===== config.mk =====
export PLATFORM = asap7
export DESIGN_NAME = alt_vipitc131_common_mode_switch
export DESIGN_NICKNAME = d
export VERILOG_FILES = /design/src/rtl/alt_vipitc131_common_mode_pkg.sv /design/src/rtl/alt_vipitc131_common_to_one_hot.sv /design/src/rtl/alt_vipitc131_common_mode_switch.sv
export SDC_FILE = /design/constraint.sdc
export NUM_CORES = 1
export LEC_CHECK = 0
export BUFFER_PORTS_ARGS = -buffer_cell BUFx4_ASAP7_75t_R
export CAP_MARGIN = 25
export CORE_AREA = 1.2 1.2 5.3 5.5
export CORNER = TC
export CTS_BUF_LIST = BUFx2_ASAP7_75t_R BUFx4_ASAP7_75t_R BUFx8_ASAP7_75t_R
export DETAILED_ROUTE_END_ITERATION = 10
export DIE_AREA = 0 0 6.5 6.7
export GPL_TIMING_DRIVEN = 0
export PLACE_DENSITY = 0.94
export SKIP_CTS_REPAIR_TIMING = 1
export SLEW_MARGIN = 20
export SYNTH_ARGS = -nofsm -noshare
export SYNTH_HDL_FRONTEND = slang
export SYNTH_HIERARCHICAL = 1
export SYNTH_MINIMUM_KEEP_SIZE = 0
export SYNTH_SLANG_ARGS = --single-unit
export TNS_END_PERCENT = 50

===== constraint.sdc =====
# times in ps, capacitances in fF
create_clock -name clk -period 286 [get_ports clk]
set_input_delay 0 -clock clk [delete_from_list [all_inputs] [get_ports clk]]
set_output_delay 0 -clock clk [all_outputs]
set_load 10 [all_outputs]

===== src/rtl/alt_vipitc131_common_mode_pkg.sv =====
// Shared types and decode helper for the clocked-video mode switch.
// Binary code k (1..N) selects one-hot bit k-1; code 0 selects nothing.
package alt_vipitc131_common_mode_pkg;

   typedef enum logic {
      IDLE    = 1'b0,
      PENDING = 1'b1
   } mode_state_t;

   // Widest binary code the decode helper accepts; callers zero-extend into it.
   localparam int MAX_CODE_W = 16;

   // Bit idx of the one-hot decode of code. Codes of any width up to MAX_CODE_W.
   function automatic logic decode_bit(input logic [MAX_CODE_W-1:0] code,
                                       input int unsigned           idx);
      decode_bit = (code == MAX_CODE_W'(idx + 1));
   endfunction

endpackage


===== src/rtl/alt_vipitc131_common_to_one_hot.sv =====
// Combinational binary-to-one-hot decoder: 0 -> all-zero, k -> bit k-1 set.
module alt_vipitc131_common_to_one_hot
   import alt_vipitc131_common_mode_pkg::*;
#(
   parameter int NO_OF_MODES      = 3,
   parameter int LOG2_NO_OF_MODES = 2
) (
   input  logic [LOG2_NO_OF_MODES-1:0] binary,
   output logic [NO_OF_MODES-1:0]      one_hot
);

   always_comb begin
      one_hot = '0;
      for (int i = 0; i < NO_OF_MODES; i++) begin
         one_hot[i] = decode_bit(MAX_CODE_W'(binary), i);
      end
   end

endmodule


===== src/rtl/alt_vipitc131_common_mode_switch.sv =====
// Mode switcher: takes a binary mode request, validates it against mode_enable
// and commits it to a registered one-hot select only at a frame boundary.
module alt_vipitc131_common_mode_switch
   import alt_vipitc131_common_mode_pkg::*;
#(
   parameter int NO_OF_MODES      = 3,
   parameter int LOG2_NO_OF_MODES = 2
) (
   input  logic                        clk,
   input  logic                        rst_n,
   input  logic                        req_valid,
   input  logic [LOG2_NO_OF_MODES-1:0] req_mode,
   output logic                        req_ready,
   input  logic [NO_OF_MODES-1:0]      mode_enable,
   input  logic                        frame_boundary,
   output logic [NO_OF_MODES-1:0]      one_hot_mode,
   output logic [LOG2_NO_OF_MODES-1:0] active_binary,
   output logic                        change_pending,
   output logic                        change_done,
   output logic                        req_error
);

   // Handshake: a request transfers on a rising edge where req_valid and
   // req_ready are both 1; req_mode is sampled only on that edge. req_ready is
   // registered, so holding req_valid while it is 0 never causes an acceptance.

   mode_state_t                 state_q, state_nxt;
   logic [LOG2_NO_OF_MODES-1:0] pending_q, pending_nxt;
   logic [NO_OF_MODES-1:0]      one_hot_q, one_hot_nxt;
   logic [LOG2_NO_OF_MODES-1:0] active_q, active_nxt;
   logic                        ready_q, ready_nxt;
   logic                        pend_flag_q, pend_flag_nxt;
   logic                        done_q, done_nxt;
   logic                        err_q, err_nxt;

   logic [NO_OF_MODES-1:0]      pending_decoded;
   logic                        accept;
   logic                        req_invalid;
   logic                        pending_lost;

   // Enable flag of a nonzero code; codes with no matching mode read as 0.
   function automatic logic mode_usable(input logic [LOG2_NO_OF_MODES-1:0] code,
                                        input logic [NO_OF_MODES-1:0]      en);
      mode_usable = 1'b0;
      for (int i = 0; i < NO_OF_MODES; i++) begin
         if (code == LOG2_NO_OF_MODES'(i + 1)) mode_usable = en[i];
      end
   endfunction

   alt_vipitc131_common_to_one_hot #(
      .NO_OF_MODES      (NO_OF_MODES),
      .LOG2_NO_OF_MODES (LOG2_NO_OF_MODES)
   ) u_to_one_hot (
      .binary  (pending_q),
      .one_hot (pending_decoded)
   );

   assign accept       = req_valid & ready_q;
   assign req_invalid  = (req_mode > LOG2_NO_OF_MODES'(NO_OF_MODES)) ||
                         ((req_mode != '0) && !mode_usable(req_mode, mode_enable));
   assign pending_lost = (pending_q != '0) && !mode_usable(pending_q, mode_enable);

   always_comb begin
      state_nxt     = state_q;
      pending_nxt   = pending_q;
      one_hot_nxt   = one_hot_q;
      active_nxt    = active_q;
      ready_nxt     = ready_q;
      pend_flag_nxt = pend_flag_q;
      done_nxt      = 1'b0;
      err_nxt       = 1'b0;
      unique case (state_q)
         IDLE: begin
            ready_nxt     = 1'b1;
            pend_flag_nxt = 1'b0;
            if (accept) begin
               if (req_invalid) begin
                  err_nxt = 1'b1;
               end else if (req_mode == active_q) begin
                  done_nxt = 1'b1;
               end else begin
                  pending_nxt   = req_mode;
                  state_nxt     = PENDING;
                  ready_nxt     = 1'b0;
                  pend_flag_nxt = 1'b1;
               end
            end
         end
         PENDING: begin
            // Losing the pending mode's enable beats a coincident boundary.
            if (pending_lost) begin
               err_nxt       = 1'b1;
               state_nxt     = IDLE;
               ready_nxt     = 1'b1;
               pend_flag_nxt = 1'b0;
            end else if (frame_boundary) begin
               one_hot_nxt   = pending_decoded;
               active_nxt    = pending_q;
               done_nxt      = 1'b1;
               state_nxt     = IDLE;
               ready_nxt     = 1'b1;
               pend_flag_nxt = 1'b0;
            end else begin
               ready_nxt     = 1'b0;
               pend_flag_nxt = 1'b1;
            end
         end
         default: begin
            state_nxt = IDLE;
         end
      endcase
   end

   always_ff @(posedge clk) begin
      if (!rst_n) begin
         state_q     <= IDLE;
         pending_q   <= '0;
         one_hot_q   <= '0;
         active_q    <= '0;
         ready_q     <= 1'b0;
         pend_flag_q <= 1'b0;
         done_q      <= 1'b0;
         err_q       <= 1'b0;
      end else begin
         state_q     <= state_nxt;
         pending_q   <= pending_nxt;
         one_hot_q   <= one_hot_nxt;
         active_q    <= active_nxt;
         ready_q     <= ready_nxt;
         pend_flag_q <= pend_flag_nxt;
         done_q      <= done_nxt;
         err_q       <= err_nxt;
      end
   end

   assign req_ready      = ready_q;
   assign one_hot_mode   = one_hot_q;
   assign active_binary  = active_q;
   assign change_pending = pend_flag_q;
   assign change_done    = done_q;
   assign req_error      = err_q;

endmodule

* Word-level counts from Yosys, hierarchy flattened
Index checks and enable logic that the tools add are counted.
** Storage, ports and cells
- Flip-flop bits (word level) :: 11
- Bits of input ports :: 9
- Word-level logic and storage cells :: 53
** Operators by class
- Eq/ne operators :: 7
- Multiplexer cells :: 26
- Bitwise gates (word level) :: 5
- Reduce and logical (&&, ||, !) cells :: 8
** Operators by type and width (number)
- $mux 1 :: 22
- $eq 2x2->1 const B :: 4
- $pmux 1 s2 :: 4
- $eq 2x1->1 const B :: 2
- $not 1->1 :: 4
- $reduce_and 4->1 :: 1
- $reduce_bool 2->1 :: 2
- $reduce_and 3->1 :: 1
- $eq 2x2->1 :: 1
- $logic_and 1x1->1 :: 2
- $logic_not 1->1 :: 2
- $and 1x1->1 :: 1

* Longest topological paths before layout
Gate-level depths: netlist of run 1.
- Depth after elaboration :: 9
- Gate-level depth with buffers :: 4
- Gate-level depth less buffers :: 4

* Modules after synthesis
The synthesis of run 1 kept the hierarchy.
** By module, submodules not included
- alt_vipitc131_common_mode_switch :: times used 1, cells an instance 69, area an instance 8.704 µm², sequential area each 3.208 µm²
- alt_vipitc131_common_to_one_hot :: times used 1, cells an instance 4, area an instance 0.379 µm², sequential area each 0.000 µm²

* Worst setup path after synthesis of run 1
No wires, ideal clock.
- Path kind :: register -> register
- Start :: register ready_q, in the netlist req_ready
- End :: register pending_q[0]
- Library setup time :: 20.1 ps
- Data arrival time :: 206.2 ps
- Data required time :: 265.9 ps
- Setup slack :: 59.7 ps
- Stages on the path, launching flop included :: 5
- Path buffers :: 0
- Clock period less this slack :: 226.3 ps
- Cell sequence :: DFFHQNx1 INVx1 AND3x1 AND4x1 OA211x2
** Between the ends
- Word-level cells in the longest chain between the ends :: 2
** Ends and longest elaborated chain
- start: declaration :: line alt_vipitc131_common_mode_switch.sv:31 : logic ready_q, ready_nxt;
- start signal: assignment :: line alt_vipitc131_common_mode_switch.sv:129 : ready_q <= ready_nxt;
- $and 1x1->1 :: line alt_vipitc131_common_mode_switch.sv:58 : assign accept = req_valid & ready_q;
- $reduce_and 4->1 (no source line)
- end signal: assignment :: line alt_vipitc131_common_mode_switch.sv:126 : pending_q <= pending_nxt;
- end: declaration :: line alt_vipitc131_common_mode_switch.sv:28 : logic [LOG2_NO_OF_MODES-1:0] pending_q, pending_nxt;
No other way between the ends.
A chain may end at the register's enable or synchronous reset.

* Final worst setup path of run 1
- Start :: register pending_q[0]
- End :: register pend_flag_q, in the netlist change_pending
** Between the ends
- Word-level cells in the longest chain between the ends :: 8
** Ends and longest elaborated chain
- $eq 2x1->1 :: line alt_vipitc131_common_mode_switch.sv:46 : if (code == LOG2_NO_OF_MODES'(i + 1)) mode_usable = en[i];
- $mux 1 (3 in a row) :: line alt_vipitc131_common_mode_switch.sv:46
- $logic_not 1->1 :: line alt_vipitc131_common_mode_switch.sv:61 : assign pending_lost = (pending_q != '0) && !mode_usable(pending_q, mode_enable);
- $logic_and 1x1->1 (*) :: line alt_vipitc131_common_mode_switch.sv:61
- $mux 1 (*) :: line alt_vipitc131_common_mode_switch.sv:91 : if (pending_lost) begin
- $pmux 1 s2 (*) :: line alt_vipitc131_common_mode_switch.sv:72 : unique case (state_q)
- end signal: assignment :: line alt_vipitc131_common_mode_switch.sv:130 : pend_flag_q <= pend_flag_nxt;
- end: declaration :: line alt_vipitc131_common_mode_switch.sv:32 : logic pend_flag_q, pend_flag_nxt;
Every way passes the cells marked *; elsewhere a longest branch is shown, timed or not.

==> summary.md, run 1 <==
| Metric | Value |
|---|---|
| Status | `complete, no violations` |
| Die extent in y | `6.700 um` |
| Power Density | `between 8000 and 9000 mW/mm^2` |
| Setup TNS | `0 ps` |
| Post-synthesis sequential area ratio | `35.31%` |
| Root buffer cell | `BUFx2` |
| DRT Pass-1 Iters | `2` |
| Critical Path RT | `318 ps` |
| Clock power frac | `27.4%` |
| Tot GR Track Use | `5.417%` |
| Switching share of power | `30.25%` |
| Hold Path Class | `in2reg` |
| Diode count | `0` |
| Starting Density | `between 50 and 60%` |
| RR Startpoint | `pending_q[0]$_SDFFE_PN0P_` |
| Die area | `between 40 and 50 um^2` |
| Tightest hold margin | `4.762 ps` |
| Routability Congestion | `0.4563` |
| Startpoint types | `flop` |
| Largest net degree at the start of global routing | `8` |
| Compound-Gate Fraction of Synth Area | `between 20% and 30%` |
| CTS H-tree depth | `1` |
| Worst-Margin Slew | `between 50 and 60 ps` |
| Die X | `6.500 um` |
| Nets@finish | `105` |
| Residual DRC | `0` |
| Layout area overhead | `32.75%` |
| Worst vdd ir | `3.125 mV` |
| CP endpoint kind | `flop` |
| DRT antenna net count | `0` |
| Share of post-route cells with drive strength above 1 | `roughly 47%` |
| Footprint of the multi-input gates | `5.016 um^2` |
| Net Sw Power | `around 0.000032 W` |
| Yosys cell types | `23` |
| Yosys warning total | `33` |
| Initial DRC Count | `13` |
| Wire length per cell | `~1.4 um` |
| Hold endpoint | `change_pending$_SDFF_PN0_` |
| Core area | `16.40 um^2` |
| Clock skew | `2.368 ps` |
| FILL cells | `just under 90` |
| Worst setup margin | `72.20 ps` |
| Fin. Hold Viols | `0` |
| Synth Flop Type | `DFFHQNx1` |
| Worst slew margin | `83.03%` |
| Final setup violation count | `0` |
| Simple-gate share of the synthesized area | `23.27%` |
| Max Cap Viol | `0` |
| Routed WL | `174 um` |
| Crit share post-route | `74.76%` |
| Vias in the first global route | `~710` |
| Maximum clock rate | `4.677 GHz` |
| Synthesized instance count | `73` |
| Vias per cell | `5.912` |
| Final Critical Period | `213.8 ps` |
| Logic pwr share | `about a quarter` |
| Area after DPL | `11.69 um^2` |
| Clock-pin slew on the worst setup and hold paths | `21 ps` |
| Synthesized net count | `82` |
| Fraction of registers with async set/reset | `0%` |
| HP Start | `rst_n` |
| # clock sinks | `11` |
| Flop2flop setup slack | `72 ps` |
| Most common cell after layout, fill and taps aside | `BUFx4` |
| Path depth of the worst reg2reg path | `4` |
| Adder-cell share of the synthesized area | `0%` |
| P_leak | `11.30 nW` |
| Most frequent cells in the layout | `BUFx4 (17), INVx1 (14), DFFHQNx1 (11)` |
| RSZ-0062 raised after global routing | `false` |
| Ports | `18` |
| Internal | `between 0.00007 and 0.00008 W` |
| CTS buffer count | `3` |
| Largest family of logic cells by synthesized area | `compound AO/OA/AOI/OAI gates` |
| Clock buffer depth | `2` |
| Post-synthesis xor/xnor area fraction | `under 10%` |
| Finished layout cell area | `12.06 um^2` |
| Hpwl dp | `139.2 um` |
| R2r endpoint | `change_pending$_SDFF_PN0_` |
| First-pass GRT wire length | `298 um` |
| Crit Path Category | `reg2reg` |
| Mapped Area | `9.083 um^2` |
| Global route overflow | `0` |
| Count of pins over their slew limit | `0` |
| WP data arrival | `245 ps` |
| Hold depth | `3` |
| Clock Latency Late Sink | `40 ps` |
| Pre-CTS setup slack | `70.30 ps` |
| Storage element area | `3.208 um^2` |
| Avg Synthesized Cell Area | `roughly 0.12 um^2` |
| Worst Path Max Fanout | `7` |
| Number of synthesized register bits | `11` |
| Sequential share of power | `46.6%` |
| TritonCTS clock tree | `built` |
| IO buf count | `17` |
| Site Rows | `15` |
| Vias | `739` |
-- Yosys cell counts (3+ instances only) --
master / n / area [um^2]
INVx2: 3 / 0.1750
AND3x1: 3 / 0.2624
INVx1: 14 / 0.6124
AO21x1: 7 / 0.6124
AOI21x1: 3 / 0.3499
OR4x1: 3 / 0.3062
DFFHQNx1: 11 / 3.208
AND2x2: 4 / 0.3499
OA211x2: 6 / 0.6998
OR3x1: 3 / 0.2624
-- per-layer routing --
metal  track usage, %  vias to the layer above  wire [um]
M1                  -                      292          -
M2              11.04                      375         60
M3              10.75                       57         83
M4              1.649                       15         15
M5              3.086                        0         14
M6                  0                        0          0
M7                  0                        -          0
-- sequential cells by signal (all words and copies together), names as in the netlist --
| name | cells |
|---|---|
| one_hot_mode | 3 |
| req_ready | 1 |
| req_error | 1 |
| active_binary | 2 |
| change_pending | 1 |
| change_done | 1 |
| pending_q | 2 |
-- layout make-up --
class / instances / area share, %
inverter: 18 / 7.134
timing repair buffer: 18 / 14.99
multi-input combinational: 44 / 41.60
sequential: 11 / 26.60
clock buffer: 4 / 2.418
tap: 30 / 7.255
-- stage by stage --
step           cells   power [W]  utilization, %
2_1_floorplan     73  0.00007117               -
3_3_place_gp     120  0.00007896           71.29
3_5_place_dp     120  0.00007935           71.29
4_1_cts          124   0.0001077           73.07
5_1_grt          125   0.0001114           73.51
6_report         125   0.0001073           73.51
-- critical path, stage by stage, from the launching register on --
cell	delay (ps)
DFFHQNx1	68
INVx2	24
AO211x2	46
AND4x2	43
OA21x2	23
-- power by group through the flow --
stage          sequential (W)  combinational (W)   clock, W
6_report            0.0000500          0.0000279  0.0000294
5_1_grt             0.0000501          0.0000290  0.0000323
4_1_cts             0.0000500          0.0000277  0.0000300
3_5_place_dp        0.0000518          0.0000275          0
3_3_place_gp        0.0000518          0.0000272          0
2_1_floorplan       0.0000516          0.0000195          0
-- cells by family after synthesis --
family / Yosys count
compound gates: 21
xor+xnor: 2
buf+inv: 18
flops: 11
simple gates: 21
-- worst max-delay path by stage --
stage | from | end | slack [ps] | depth (start not counted)
finish | pending_q[0]$_SDFFE_PN0P_ | change_pending$_SDFF_PN0_ | 72 | 4
global route | pending_q[0]$_SDFFE_PN0P_ | change_pending$_SDFF_PN0_ | 66 | 4
global placement | pending_q[0]$_SDFFE_PN0P_ | change_pending$_SDFF_PN0_ | 72 | 4
floorplan | req_ready$_SDFF_PN0_ | pending_q[0]$_SDFFE_PN0P_ | 60 | 4
detailed placement | pending_q[0]$_SDFFE_PN0P_ | change_pending$_SDFF_PN0_ | 70 | 4
CTS | pending_q[0]$_SDFFE_PN0P_ | change_pending$_SDFF_PN0_ | 73 | 4
Note: power is estimated with default switching activity, not from simulation.
==> run 2: changes to the inputs <==
- CORE_AREA: 1.2 1.2 5.3 5.5 -> unset
- CORE_MARGIN: unset -> 1.2
- CORE_UTILIZATION: unset -> 54
- DIE_AREA: 0 0 6.5 6.7 -> unset
- PLACE_DENSITY: 0.94 -> 0.93
- clock period: 286 -> 220 ps (I/O delays scaled with it)
==> run 2 against run 1 <==
  * Worst setup slack got worse by 70 ps
  * Maximum frequency decreased by 2.0%
  * Utilization rose by 5.0 points
  * Largest cell class unchanged
  * Final area decreased by 0.36%
  * Combinational power up 30%
  * Register-to-register slack lost 70 ps
  * Die area fell by 3.0%
  * Sequential share of layout area is 0.097 points higher
  * Clock skew up 0.75 ps
  * Global-route usage decreased by 0.31 points
  * Cell count shrank 1.6%
==> summary.md, run 2 (synthesis results as in run 1) <==
| Metric | Value |
|---|---|
| Share of post-route cells with drive strength above 1 | `48.42%` |
| IO buf count | `17` |
| Crit share post-route | `between 90 and 100%` |
| TritonCTS clock tree | `built` |
| Hold Path Class | `in2reg` |
| Busiest grt layer | `M2` |
| Layout area overhead | `32.27%` |
| Die X | `6.501 um` |
| Most common cell after layout, fill and taps aside | `BUFx4` |
| Worst-Margin Slew | `55.88 ps` |
| CP endpoint kind | `flop` |
| RR Startpoint | `pending_q[0]$_SDFFE_PN0P_` |
| Net Sw Power | `0.00004331 W` |
| CTS buffer count | `3` |
| M4 WL post-DR | `16 um` |
| Global route overflow | `0` |
| Initial DRC Count | `5` |
| Wire length per cell | `1.431 um` |
| Residual DRC | `0` |
| Ports | `18` |
| Worst Path Max Fanout | `7` |
| Max Cap Viol | `0` |
| M3 usage | `9.658%` |
| Clock power frac | `28.0%` |
| Final setup violation count | `0` |
| Clock skew | `3.116 ps` |
| Core area | `about 15 um^2` |
| P_leak | `11.32 nW` |
| Path depth of the worst reg2reg path | `4` |
| Internal | `about 0.000097 W` |
| Startpoint types | `flop` |
| HP Start | `rst_n` |
| DRT Pass-1 Iters | `2` |
| Finished layout cell area | `12.01 um^2` |
| Tightest hold margin | `~4.7 ps` |
| CTS H-tree depth | `1` |
| Maximum clock rate | `4.586 GHz` |
| Hpwl dp | `between 100 and 150 um` |
| Fin. Hold Viols | `0` |
| Site Rows | `14` |
| Vias | `736` |
| Sequential share of power | `46.3%` |
| Routability Congestion | `approximately 0.46` |
| Count of pins over their slew limit | `0` |
| Post-layout util | `78.48%` |
| Grt M2 use | `10.24%` |
| Switching share of power | `30.81%` |
| Most frequent cells in the layout | `BUFx4 (17), INVx1 (13), DFFHQNx1 (11)` |
| Status | `complete, no violations` |
| M4 usage in global routing | `approximately 2.3%` |
| Critical Path Source | `pending_q[0]$_SDFFE_PN0P_` |
| Vias in the first global route | `695` |
| Power Density | `~12000 mW/mm^2` |
| R2r endpoint | `change_pending$_SDFF_PN0_` |
| Flop2flop setup slack | `2 ps` |
| Tot GR Track Use | `5.111%` |
| Clock buffer depth | `2` |
| Clock-pin slew on the worst setup and hold paths | `approximately 23 ps` |
| Wire length on M2 | `62 um` |
| Worst slew margin | `82.54%` |
| Clock Latency Late Sink | `roughly 41 ps` |
| Largest net degree at the start of global routing | `8` |
| Die area | `between 40 and 50 um^2` |
| Routed WL | `176 um` |
| Max FFs per register | `3` |
| Diode count | `0` |
| WP data arrival | `about 250 ps` |
| DR WL M3 | `83 um` |
| End of the critical path | `change_pending$_SDFF_PN0_` |
| # clock sinks | `11` |
| Die extent in y | `6.501 um` |
| First-pass GRT wire length | `274 um` |
| Logic pwr share | `about a quarter` |
| Final Critical Period | `218.1 ps` |
| Crit Path Category | `reg2reg` |
| Area after DPL | `11.65 um^2` |
| Worst vdd ir | `3.604 mV` |
| Vias per cell | `5.984` |
| Root buffer cell | `BUFx2` |
| Starting Density | `59.33%` |
| DRT antenna net count | `0` |
| Critical Path RT | `249 ps` |
| Nets@finish | `105` |
-- run 2: changes by cell type in the layout (fill, tap and decap cells not counted) --
cell / previous run / this run
INVx1: 14 / 13
INVx2: 3 / 4
-- run 2: per-stage QoR --
step,total power [W],setup TNS [ps],cells,setup slack [ps]
after floorplan,0.00009266,0,73,6.339
after global placement,0.0001027,0,118,5.700
after detailed placement,0.0001032,0,118,3.000
after CTS,0.0001392,0,122,3.400
after global routing,0.0001434,-1.453,123,-1.453
final,0.0001406,0,123,1.923
-- run 2: worst min-delay path by stage --
stage	to	slack [ps]	cells past startpoint
floorplan	change_pending$_SDFF_PN0_	3	1
global placement	change_pending$_SDFF_PN0_	34	2
detailed placement	change_pending$_SDFF_PN0_	34	2
CTS	change_pending$_SDFF_PN0_	-12	2
global route	change_pending$_SDFF_PN0_	4	3
finish	change_pending$_SDFF_PN0_	5	3
-- run 2: final cells by class --
cell class              instances  area [um^2]
inverters                      18       0.8748
clock buffers                   4       0.2916
well taps                      28       0.8165
repair buffers                 18        1.808
multi-input cells              44        5.016
flip-flops and latches         11        3.208
fillers                        75        3.295
-- run 2: power by group through the flow --
| stage | combinational, W | sequential (W) | clock [W] |
|---|---|---|---|
| after floorplan | 0.0000254 | 0.0000672 | 0 |
| after global placement | 0.0000353 | 0.0000674 | 0 |
| after detailed placement | 0.0000357 | 0.0000675 | 0 |
| after CTS | 0.0000358 | 0.0000652 | 0.0000383 |
| after global routing | 0.0000377 | 0.0000653 | 0.0000404 |
| final | 0.0000362 | 0.0000651 | 0.0000393 |
-- run 2: per-layer routing --
| metal | vias to the layer above | share of wire, % |
|---|---|---|
| M3 | 52 | 47 |
| M7 | - | 0 |
| M6 | 0 | 0 |
| M1 | 292 | - |
| M2 | 375 | 35 |
| M5 | 0 | 8.0 |
| M4 | 17 | 9.1 |
-- run 2: critical path, cell delays in order, from the launching register on --
cell      delay [ps]
DFFHQNx1          69
INVx2             26
AO211x2           45
AND4x2            43
OA21x2            23
==> run 3: changes to the inputs <==
- CELL_PAD_IN_SITES_DETAIL_PLACEMENT: unset -> 2
- CELL_PAD_IN_SITES_GLOBAL_PLACEMENT: unset -> 2
- CORE_UTILIZATION: 54 -> 34
- HOLD_SLACK_MARGIN: unset -> 8.0
==> run 3 against run 2 <==
  * Global-route usage increased by 0.077 points
  * Critical path type unchanged
  * Highest routed layer unchanged
  * Register-to-register slack barely moved
  * Flip-flop and latch count unchanged
  * Non-clock buffer count grew 6
  * Maximum frequency down 0.14%
  * Combinational power is 6.9% higher
==> summary.md, run 3 (synthesis results as in run 1) <==
| Metric | Value |
|---|---|
| Status | `complete, no violations` |
| Storage element area | `around 3.2 um^2` |
| Hold Path Class | `in2reg` |
| Hold depth | `4` |
| Starting Density | `a little under two fifths` |
| Diode count | `0` |
| Worst path slowest cell | `DFFHQNx1` |
| Grt M2 use | `9.905%` |
| Residual DRC | `0` |
| Worst vdd ir | `3.835 mV` |
| Die area | `57.27 um^2` |
| Footprint of the multi-input gates | `5.016 um^2` |
| WP depth | `4` |
| Worst Path Max Fanout | `6` |
| FILL cells | `173` |
| Layout area overhead | `40.45%` |
| End of the critical path | `one_hot_mode[1]$_SDFFE_PN0P_` |
| Site Rows | `18` |
| Switching share of power | `a little under a third` |
| Crit share post-route | `99.26%` |
| Maximum clock rate | `4.579 GHz` |
| DRT antenna net count | `0` |
| Nets@finish | `about 110` |
| Crit Path Category | `reg2reg` |
| Wire length per cell | `roughly 1.7 um` |
| Routed WL | `between 200 and 250 um` |
| Final setup violation count | `0` |
| Max Cap Viol | `0` |
| Vias per cell | `approximately 5.4` |
| First-pass GRT wire length | `349 um` |
| CP most frequent cell | `OA211x2` |
| P_leak | `12.31 nW` |
| Most frequent cells in the layout | `BUFx4 (17), INVx1 (13), DFFHQNx1 (11)` |
| Fin. Hold Viols | `0` |
| CP max stage delay | `72 ps` |
| Clock skew | `2.448 ps` |
| # clock sinks | `11` |
| Count of pins over their slew limit | `0` |
| Worst setup margin | `1.621 ps` |
| Final Critical Period | `218.4 ps` |
| Fin cells | `approximately 140` |
| Clock power frac | `between 20% and 30%` |
| CTS H-tree depth | `1` |
| Pre-CTS setup slack | `-1.861 ps` |
| CP Cell Sequence | `OR2x2, OA211x2, NAND2x2, OA211x2` |
| Most common cell after layout, fill and taps aside | `BUFx4` |
| Clock-pin slew on the worst setup and hold paths | `22 ps` |
| Logic pwr share | `26.9%` |
| R2r endpoint | `one_hot_mode[1]$_SDFFE_PN0P_` |
| Flop2flop setup slack | `roughly 1.6 ps` |
| Critical Path RT | `251 ps` |
| Tot GR Track Use | `5.189%` |
| RSZ-0062 raised after global routing | `true` |
| IO buf count | `17` |
| CP delay by family, top | `compound AO/OA/AOI/OAI gates` |
| Net Sw Power | `0.00004488 W` |
| DRT Pass-1 Iters | `2` |
| Worst slew margin | `81.44%` |
| CTS buffer count | `3` |
| WP data arrival | `249 ps` |
| RR Startpoint | `pending_q[0]$_SDFFE_PN0P_` |
| Busiest grt layer | `M2` |
| Worst Path Buf+Inv | `0` |
| Power Density | `11270 mW/mm^2` |
| Startpoint types | `flop` |
| Clock Latency Late Sink | `42 ps` |
| TritonCTS clock tree | `built` |
| Internal | `0.00009895 W` |
| Core area | `about 25 um^2` |
| Vias in the first global route | `between 700 and 800` |
| Die extent in y | `7.568 um` |
| CP endpoint kind | `flop` |
| Largest net degree at the start of global routing | `8` |
| Placed instance count | `126` |
| Ports | `18` |
| Tot Pwr | `approximately 0.00014 W` |
| Post-layout util | `51.71%` |
| Clock buffer depth | `2` |
| Initial DRC Count | `28` |
| Global route overflow | `0` |
| M4 usage in global routing | `2.847%` |
| Routability Congestion | `0.4504` |
| Critical Path Source | `pending_q[0]$_SDFFE_PN0P_` |
| Worst-Margin Slew | `around 59 ps` |
| Sequential share of power | `45.3%` |
| Root buffer cell | `BUFx2` |
| M3 usage | `9.516%` |
| Share of post-route cells with drive strength above 1 | `51.49%` |
| Max FFs per register | `3` |
| Path depth of the worst reg2reg path | `4` |
| Die X | `~7.6 um` |
| Hpwl dp | `166.9 um` |
| Vias | `735` |
[run 3: cell count changes in the layout (fill, tap and decap cells not counted), sizes merged]
cell  before  now
BUF       22   28
[run 3: worst min-delay path, delay by kind of cell]
family                 cells  cell delay [ps]
AND/OR/NAND/NOR            1               18
buffers and inverters      2               27
AO/OA/AOI/OAI              1               23
[run 3: how the worst min path moves through the flow]
stage	from	to	slack [ps]
2_1_floorplan	rst_n	change_pending$_SDFF_PN0_	3
3_3_place_gp	rst_n	change_pending$_SDFF_PN0_	34
3_5_place_dp	rst_n	change_pending$_SDFF_PN0_	35
4_1_cts	rst_n	change_pending$_SDFF_PN0_	-16
5_1_grt	frame_boundary	change_pending$_SDFF_PN0_	8
6_report	frame_boundary	change_pending$_SDFF_PN0_	10
[run 3: cell type report]
cell class              count  share of cell area, %
repair buffers             24                  18.17
well taps                  36                  8.229
clock buffers               4                  2.286
flip-flops and latches     11                  25.14
inverters                  18                  6.857
multi-input cells          44                  39.31
[run 3: per-layer routing]
| metal | wire, um | vias to the layer above |
|---|---|---|
| M2 | 93 | 389 |
| M7 | 0 | - |
| M3 | 109 | 28 |
| M6 | 0 | 0 |
| M5 | 13 | 0 |
| M1 | - | 304 |
| M4 | 17 | 14 |
[run 3: stage by stage]
step,hold slack [ps],instance area [um^2],setup TNS (ps)
floorplan,3.090,9.098,0
global placement,33.68,11.88,0
detailed placement,34.52,11.88,-1.861
CTS,-15.74,12.17,0
global route,8.154,12.76,-13.49
finish,10.17,12.76,0
[run 3: power by group through the flow]
stage	clock [W]	combinational (W)	sequential, W
2_1_floorplan	0	0.0000254	0.0000672
3_3_place_gp	0	0.0000357	0.0000674
3_5_place_dp	0	0.0000362	0.0000676
4_1_cts	0.0000410	0.0000364	0.0000651
5_1_grt	0.0000429	0.0000405	0.0000654
6_report	0.0000399	0.0000387	0.0000652
